`src/rtl/mem_bus_ctrl.sv`:
```
// Memory bus controller: holds the MAR and runs single read/write RAM accesses
// with a fixed number of wait states, returning read data and a level ready flag.
module mem_bus_ctrl #(
   parameter int ADDR_W      = 8,
   parameter int WAIT_STATES = 2
) (
   input  logic              clk,
   input  logic              reset_cycle,
   input  logic [ADDR_W-1:0] addr_in,
   input  logic              addr_load,
   input  logic              rd_req,
   input  logic              wr_req,
   input  logic [7:0]        wr_data,
   output logic [7:0]        data_out,
   output logic              bus_ready,
   output logic              busy,
   output logic [ADDR_W-1:0] mem_addr,
   input  logic [7:0]        mem_rdata,
   output logic [7:0]        mem_wdata,
   output logic              mem_re,
   output logic              mem_we
);

   localparam logic [1:0] ST_IDLE   = 2'd0;
   localparam logic [1:0] ST_ACCESS = 2'd1;
   localparam logic [1:0] ST_DONE   = 2'd2;
   localparam logic [3:0] WAIT_INIT = 4'(WAIT_STATES);

   logic [1:0]        state_reg;
   logic [ADDR_W-1:0] mar_reg;
   logic [3:0]        wcnt_reg;
   logic              is_wr_reg;
   logic [7:0]        data_out_reg;
   logic [7:0]        wdata_reg;
   logic              ready_reg;
   logic              start;

   // Requests are only taken outside ACCESS; anything arriving mid-access is dropped.
   assign start = (state_reg != ST_ACCESS) && (rd_req || wr_req);

   always_ff @(posedge clk) begin
      if (reset_cycle) begin
         state_reg    <= ST_IDLE;
         mar_reg      <= '0;
         wcnt_reg     <= '0;
         is_wr_reg    <= 1'b0;
         data_out_reg <= '0;
         wdata_reg    <= '0;
         ready_reg    <= 1'b0;
      end else begin
         case (state_reg)
            ST_IDLE, ST_DONE: begin
               if (addr_load) begin
                  mar_reg   <= addr_in;
                  ready_reg <= 1'b0;
               end
               if (start) begin
                  state_reg <= ST_ACCESS;
                  wcnt_reg  <= WAIT_INIT;
                  is_wr_reg <= wr_req;
                  ready_reg <= 1'b0;
                  if (wr_req) begin
                     wdata_reg <= wr_data;
                  end
               end
            end
            ST_ACCESS: begin
               if (wcnt_reg != 4'd0) begin
                  wcnt_reg <= wcnt_reg - 4'd1;
               end else begin
                  if (!is_wr_reg) begin
                     data_out_reg <= mem_rdata;
                  end
                  state_reg <= ST_DONE;
                  ready_reg <= 1'b1;
               end
            end
            default: begin
               state_reg <= ST_IDLE;
            end
         endcase
      end
   end

   // All bus outputs decode from registers only, so requests never reach them combinationally.
   assign busy      = (state_reg == ST_ACCESS);
   assign mem_re    = busy && !is_wr_reg;
   assign mem_we    = busy && is_wr_reg && (wcnt_reg == 4'd0);
   assign mem_addr  = mar_reg;
   assign mem_wdata = wdata_reg;
   assign data_out  = data_out_reg;
   assign bus_ready = ready_reg;

endmodule

```
`config.mk`:
```
export PLATFORM = asap7
export DESIGN_NAME = mem_bus_ctrl
export DESIGN_NICKNAME = d
export VERILOG_FILES = /design/src/rtl/mem_bus_ctrl.sv
export SDC_FILE = /design/constraint.sdc
export NUM_CORES = 1
export LEC_CHECK = 0
export ABC_AREA = 1
export BUFFER_PORTS_ARGS = -buffer_cell BUFx4_ASAP7_75t_R
export CORE_UTILIZATION = 55
export CORNER = WC
export CTS_CLUSTER_SIZE = 14
export DETAILED_ROUTE_END_ITERATION = 12
export PLACE_DENSITY = 0.82
export SYNTH_ARGS = -nofsm -noshare
export SYNTH_HDL_FRONTEND = slang
export SYNTH_SLANG_ARGS = --single-unit
```
`constraint.sdc`:
```
# times in ps, capacitances in fF
create_clock -name clk -period 600 [get_ports clk]
set_input_delay 90 -clock clk [delete_from_list [all_inputs] [get_ports clk]]
set_output_delay 90 -clock clk [all_outputs]
set_load 0.5 [all_outputs]
```
==> results, run 1 <==
- The instance count after placement with tap cells included is 260.
- For this run the aggregate overflow at the end of global routing stands at 0.
- The shortest period the worst path allows is 534 ps.
- The tightest slew margin relative to the limit is 46.5%.
- Dividing the detail-routed via count by the number of cells gives 5.69.
- The number of clock buffers inserted by TritonCTS is 5.
- Of the total power, the clock network draws 22.7%.
- Global routing consumed, over all layers together, 8.14% of the routing resources.
- Dividing total power by cell area gives a power density of 4230 mW/mm^2.
- After detailed routing, the number of remaining DRC violations is 0.
- The buffer cell driving the clock tree root is BUFx2.
- The number of setup buffers added after CTS is 0.
- The capturing instance or port of the critical path is mem_we.
- The initial utilization of the core area, before any placement, comes to 57.3%.
- The path category of the worst min-delay check is primary input to register.
- For this design, the CTS-stage hold fixing added 0 buffers.
- The final critical path takes up 89.0% of the cycle.
- After synthesis the netlist holds a flip-flop and latch count of 32.
- The share of synthesized area occupied by flip-flops and latches is 41.1%.
- In this run the vertical extent of the chip is 8.42 microns.
- Gates resized during post-CTS repair numbered 0.
- Net switching is 29.9% of the power.
- The congestion estimate from routability-driven global placement came to 0.537.
- The classification of the worst setup path is register to primary output.
- The depth of the CTS H-tree is 2.
- The startpoint type of the worst setup path is a register.
- In the synthesized netlist, the number of instances is 174.
- In this run the deepest clock path goes through 2 buffers.
- The row count is 23.
- In this run the worst setup path begins at wcnt_reg[1].
- The power share of the sequential group is 48.6%.
- The worst-skew pair later-pin latency is 75 ps.
- The net total in the final layout is 250.
- The final setup TNS is 0 ps.
- After floorplanning, the core was sized to cover 39.6 sq um.
- In this run the cell area of the synthesized design comes to 22.7 sq um.
- The number of global-route vias before repair is 1631.
- The required time reported for the critical path endpoint is 510 ps.
- The number of vias in the routed layout is 1525.
- The maximum VDD drop is 1.42 mV.
- Across all register-to-register paths, the minimum setup slack is 242 ps.
- The die is 8.42 microns wide.
- The area of the die is 70.9 sq um.
- The final hold violation count came to 0.
- The source of the worst register-to-register timing path is wcnt_reg[1].
- 0 antenna diodes ended up in the layout.
- The number of synthesis warnings is 1.
- The cell count of the worst reg-to-reg path is 4.
- The average instance area after synthesis is 0.130 sq um.
- The total wirelength of the detailed-routed design is 417 microns.
- At the pin with the least slew margin, the transition time is 171 ps.
- The first detailed-routing pass took 3 iterations.
- The synthesized netlist net count is 203.
- The number of routed nets with antenna violations is 0.
- The clock tree skew after final layout is 5.62 ps.
- The worst setup path is captured at a primary output.
- The total count of max-transition violations in the final report is 0.
- Clock-pin slew was measured on the worst setup and hold paths at 47 ps.
- The number of primary I/O pins is 57.
- The filler cells instantiated in the layout total 215.
- The share of total power dissipated in combinational logic is 28.7%.
- The sink count of the clock tree is 32.
- The internal portion of the total power is 0.0852 mW.
- The flow ran to the end, and the final reports show no timing, DRC or antenna violations.
- The maximum clock frequency is 1.87 GHz.
- The number of violations reported at the end of detailed-routing iteration 0 is 22.
- The total leakage power is 372 nW.
- In this run the worst path has a maximum fanout of 17.
- The total of buffers placed on input and output ports is 56.
- The total power after layout is 0.122 mW.
- The number of violations of the max-capacitance limit is 0.
- Setup repair after global routing left no endpoint under its margin.
- The HPWL after detailed placement is 335 microns.
- The ratio of cells with drive above 1 in the final layout is 44.6%.
- The first global-routing pass estimated 710 microns of wire.
- Data arrives at the worst endpoint at 444 ps.
- The per-cell routed wire length is 1.56 microns.
- From synthesis to final layout, the design area changed by 27.1%.
- The final non-filler cell total is 268.
- The count of different cell masters after synthesis is 23.
- The total setup violations reported at the end of the flow is 0.
- The worst register-to-register path ends at data_out[7].
- The clock tree from TritonCTS is built.
- The analysis attributes to net switching a power of 0.0366 mW.
- The maximum number of pins on one net before global-route repair is 18.
worst min-delay path by stage:
stage	endpoint	cells after the start	startpoint	slack, ps
finish	data_out[4]	2	reset_cycle	55
global route	mem_addr[1]	2	addr_in[1]	51
CTS	data_out[4]	2	reset_cycle	55
detailed placement	data_out[4]	2	data_out[4]	97
global placement	data_out[1]	2	data_out[1]	96
floorplan	data_out[3]	2	data_out[3]	94
synthesized netlist by cell type:
| cell type | n | area share [%] |
|---|---|---|
| INVx1 | 33 | 6.4 |
| DFFHQNx1 | 32 | 41 |
| AOI21x1 | 18 | 9.3 |
| OA21x2 | 17 | 7.6 |
| NAND2x1 | 12 | 4.6 |
| BUFx2 | 11 | 3.5 |
| AO21x1 | 10 | 3.9 |
| NAND3x1 | 9 | 6.4 |
| OA211x2 | 8 | 4.1 |
| NOR2x1 | 5 | 1.9 |
| NAND2x2 | 3 | 1.9 |
| BUFx4f | 2 | 1.0 |
| INVx2 | 2 | 0.51 |
| NOR2x2 | 2 | 1.3 |
| OAI21x1 | 2 | 1.0 |
| AND2x2 | 1 | 0.39 |
| BUFx12f | 1 | 1.2 |
| BUFx3 | 1 | 0.39 |
| BUFx6f | 1 | 0.64 |
| NAND3x2 | 1 | 1.3 |
| OR3x1 | 1 | 0.39 |
| OR4x1 | 1 | 0.45 |
| XOR2x2 | 1 | 0.71 |
cells in the final DEF, fill, tap and decap left out, drive strengths merged, types with 2 or more instances in the layout:
cell,Yosys,layout
OA211,8,8
OAI21,2,2
DFFHQN,32,32
INV,35,35
AO21,10,10
OA21,17,17
NAND3,10,10
AOI21,18,18
NAND2,15,15
NOR2,7,7
BUF,16,64
stage by stage:
step           instance area, sq um  utilization [%]  hold slack [ps]  setup WS (ps)
6_report                       28.8             72.9             55.2           66.3
3_5_place_dp                   28.2             71.3             97.1            154
5_1_grt                        28.8             72.9             50.7           45.0
4_1_cts                        28.8             72.9             54.5           62.8
3_3_place_gp                   28.2             71.3             96.5            161
2_1_floorplan                  22.7                -             94.2            241
critical path, stage by stage, from the launching register on:
cell and delay (ps):
DFFHQNx1 128, NAND3x2 60, NOR2x2 72, NAND2x2 44, NOR2x1 22, BUFx4 41
logic make-up after synthesis:
| family | count (synthesis) | share of synthesized area [%] |
|---|---|---|
| xor gates and xnor gates | 1 | 0.707 |
| and+or+nand+nor | 35 | 18.6 |
| AOI/OAI and AO/OA | 55 | 25.9 |
| DFF | 32 | 41.1 |
| buffers and inverters | 51 | 13.6 |
power by group through the flow:
stage	sequential [mW]	combinational [mW]	clock, mW
2_1_floorplan	0.0601	0.0282	0
3_3_place_gp	0.0613	0.0347	0
3_5_place_dp	0.0614	0.0353	0
4_1_cts	0.0594	0.0354	0.0279
5_1_grt	0.0596	0.0370	0.0293
6_report	0.0594	0.0350	0.0277
metal layers:
metal	routed length (microns)	vias up	part of all wire (%)	track usage (%)
M1	-	639	-	-
M2	144	761	35	15.6
M3	195	90	47	15.7
M4	40	35	9.6	4.56
M5	36	0	8.6	4.47
M6	0	0	0	0
M7	0	-	0	0
area by class of cell:
| cell class | count | area, sq um | share of cell area (%) |
|---|---|---|---|
| flip-flops and latches | 32 | 9.33 | 32.4 |
| repair buffers | 56 | 5.72 | 19.8 |
| inverters | 35 | 1.56 | 5.41 |
| clock buffers | 8 | 0.627 | 2.17 |
| well taps | 46 | 1.34 | 4.65 |
| multi-input cells | 91 | 10.3 | 35.6 |
No activity file was read; power rests on OpenSTA's default activity.
==> run 2, diff against run 1 <==
ABC_AREA = default   (was 1)
PLACE_DENSITY = 0.83   (was 0.82)
SKIP_CTS_REPAIR_TIMING = 1   (was default)
==> results, run 2 <==
- The net total in the final layout is 237 (-5.2%).
- The share of the synthesized area in the top cell type is 41.9% (+0.75 points).
- The total leakage power is 350 nW (-5.7%).
- The path class of the tightest hold or removal check is primary input to register.
- The area after detailed placement is 26.1 sq um (-7.5%).
- The number of synthesis warnings is 1 (unchanged).
- The actual slew at the worst max-slew pin came to 210 ps (+39.0 ps).
- The starting density of the core came to 56.8% (-0.55 points).
- The synthesized netlist net count is 206 (+1.5%).
- TritonCTS built the clock tree.
- The switching part of the total power is 25.7% (-4.2 points).
- The number of vias in the routed layout is 1457 (-4.5%).
- The portion of total power attributed to the clock network is 23.1% (+0.4 points).
- The power share of the sequential group is 51.4% (+2.8 points).
- The core area came to 39.2 sq um (-0.85%).
- The share of synthesized cell area in and, or, nand and nor gates is 19.2% (+0.54 points).
- The buffer cell driving the clock tree root is BUFx2.
- By count the netlist is led by INVx1, DFFHQNx1, OA211x2, BUFx2, NAND2x1.
- The total iterations of the first detailed-routing run is 2 (-1).
- The clock tree skew after final layout is 6.61 ps (+0.994 ps).
- The sort of element at the end of the critical path is a primary output.
- The shortest period the worst path allows is 479 ps (-54.8 ps).
- The worst-skew pair later-pin latency came to 74 ps (about the same).
- Setup repair after global routing left no endpoint under its margin.
- The ratio of total power to cell area was 4360 mW/mm^2 (+3.1%).
- The synthesized-area fraction occupied by ao, oa, aoi and oai cells was 17.7% (-8.2 points).
- The top fanout value on the critical path is 10 (-7).
- The via-per-instance ratio was 5.71 (+0.41%).
- After synthesis, the cell types taking the most area are DFFHQNx1, OA211x2, NAND2x1, BUFx2, INVx1.
- The maximum VDD drop is 1.59 mV (+12%).
- The sink count of the clock tree is 32 (unchanged).
- The share of synthesized area occupied by flip-flops and latches is 41.9% (+0.75 points).
- The average instance area after synthesis is 0.126 sq um (-3.5%).
- The number of buffers and inverters on the critical path is 2 (+1).
- The ratio of cells with drive above 1 in the final layout came to 49.8% (+5.2 points).
- The global-route wire length before repair came to 628 microns (-12%).
- The total of buffers placed on input and output ports is 56 (unchanged).
- The half-perimeter wire length of the detailed placement result was 293 microns (-12%).
- The final setup TNS came to 0 ps (unchanged).
- The final hold violation count was 0 (unchanged).
- The most used standard cell by instance count after synthesis is INVx1.
- The number of clock buffers inserted by TritonCTS is 5 (unchanged).
- The commonest non-fill, non-tap cell in the layout is BUFx4.
- The synthesis-to-layout area growth is 19.9%.
- The residual DRC count is 0 (unchanged).
- The tightest slew margin relative to the limit is 34.3% (-12 points).
- The row count is 23 (unchanged).
- For this run, the leading register cell type out of synthesis is DFFHQNx1.
- The classification of the worst setup path is register to primary output.
- The number of standard cells after synthesis was 177 (+1.7%).
- The finished layout cell area came to 26.7 sq um (-7.4%).
- The depth of the CTS H-tree is 2 (unchanged).
- The number of violations reported at the end of detailed-routing iteration 0 came to 22 (unchanged).
- The share of flip-flops with an asynchronous set or reset is 0% (unchanged).
- The data arrival time of the critical path is 389 ps (-55 ps).
- The number of global-route vias before repair is 1483 (-9.1%).
- The area of the die is 70.0 sq um (-1.4%).
- The startpoint type of the worst setup path is a register.
- The number of routed nets with antenna violations is 0 (unchanged).
- The register bit total from synthesis is 32 (unchanged).
- The largest family of logic cells by synthesized area is buffers and inverters.
- The area of the mapped netlist is 22.3 sq um (-1.8%).
- The category of cells accounting for the largest share of critical-path delay is flip-flops.
- The width of the die is 8.36 microns (-0.69%).
- The design internal power is 0.0862 mW (+1.3%).
- The flow ran to the end, and the final reports show no timing, DRC or antenna violations.
- The global-route total usage across every layer was 7.17% (-0.97 points).
- The number of violations of the max-capacitance limit is 0 (unchanged).
- The per-cell routed wire length is 1.46 microns (-6.0%).
- The largest total area in the synthesized netlist belongs to DFFHQNx1.
- The final clock period utilization by the worst path is 79.8% (-9.1 points).
- The required time reported for the critical path endpoint is 510 ps (about the same).
- The final non-filler cell total came to 255 (-4.9%).
- The maximum count of clock buffers along a single path came to 2 (unchanged).
- The post-synthesis share of cell area spent on full adders, half adders and majority gates was 0% (unchanged).
- The die boundary height is 8.36 microns (-0.69%).
- The number of primary I/O pins was 57 (unchanged).
- The XOR/XNOR share of the synthesized area is 0% (-0.71 points).
- The count of different cell masters after synthesis came to 24 (+4.3%).
- The total setup violations reported at the end of the flow is 0 (unchanged).
- The share of total power in combinational logic was 25.4% (-3.3 points).
- The maximum clock frequency was 2.09 GHz (+11%).
- The total count of max-transition violations in the final report is 0 (unchanged).
- The maximum number of pins on one net before global-route repair was 27 (+9).
- The CTS clock-pin slew for the worst setup and hold paths is 42 ps (-5 ps).
- The critical-path cell with the highest stage delay is DFFHQNx1.
- The switching power summed over all nets is 0.0300 mW (-18%).
- The placer's final routability congestion estimate is 0.505 (-6.0%).
- Walking the worst path, the cells encountered are INVx1, AND2x2, AND3x1, BUFx4.
- The total overflow reported by the global router is 0 (unchanged).
- The largest stage delay on the critical path is 137 ps (+9 ps).
- The count of inserted antenna diode cells is 0 (unchanged).
- The instance count after placement with tap cells included is 247 (-5.0%).
- The top cell types in the final layout, fill and taps aside, are BUFx4, INVx1, DFFHQNx1.
- The total wirelength of the detailed-routed design is 373 microns (-11%).
## run 2: changes by cell type after synthesis, sizes merged, moves of 2 or more
cell and delta:
OA211 +17, BUF +16, AOI21 -15, OA21 -15, AO21 -10, NAND3 -10, OR2 +8, NAND2 +7
NOR2 -5, AND3 +3, OR4 +3, OR5 +2
## run 2: per-layer routing
| metal | wire, microns | global-route usage, % | vias to the layer above |
|---|---|---|---|
| M1 | - | - | 610 |
| M2 | 145 | 15.0 | 721 |
| M3 | 158 | 12.8 | 87 |
| M4 | 35 | 3.99 | 39 |
| M5 | 33 | 3.88 | 0 |
| M6 | 0 | 0 | 0 |
| M7 | 0 | 0 | - |
## run 2: worst paths after layout
path | slack (ps) | to | from | cells past startpoint
worst max-delay path | 121 | mem_we | state_reg[0] | 4
worst min-delay path | 42 | state_reg[1] | reset_cycle | 2
worst max register to register | 205 | data_out[6] | state_reg[0] | 3
worst min register to register | 97 | bus_ready | bus_ready | 2
## run 2: per-stage QoR
stage	util (%)	worst slack, ps	power (mW)	hold slack, ps
6_report	68.1	121	0.117	42.4
5_1_grt	68.1	99.0	0.121	33.9
4_1_cts	68.1	119	0.117	40.3
3_5_place_dp	66.5	208	0.0919	97.0
3_3_place_gp	66.5	215	0.0912	96.4
2_1_floorplan	-	238	0.0863	93.5
## run 2: layout make-up
type	count	area, sq um
tap	46	1.34
fill	215	12.5
multi-input combinational	79	8.21
inverter	34	1.49
timing repair buffer	56	5.72
sequential	32	9.33
clock buffer	8	0.627
## run 2: kinds of logic after synthesis
| group | count (synthesis) |
|---|---|
| AND/OR/NAND/NOR | 46 |
| flip-flops | 32 |
| buffers and inverters | 66 |
| AO/OA/AOI/OAI | 33 |
## run 2: power groups by stage
stage,Sequential [mW],Combinational (mW),Clock (mW)
final,0.0600,0.0297,0.0269
after global routing,0.0603,0.0313,0.0292
after CTS,0.0600,0.0300,0.0272
after detailed placement,0.0620,0.0299,0
after global placement,0.0619,0.0293,0
after floorplan,0.0611,0.0253,0
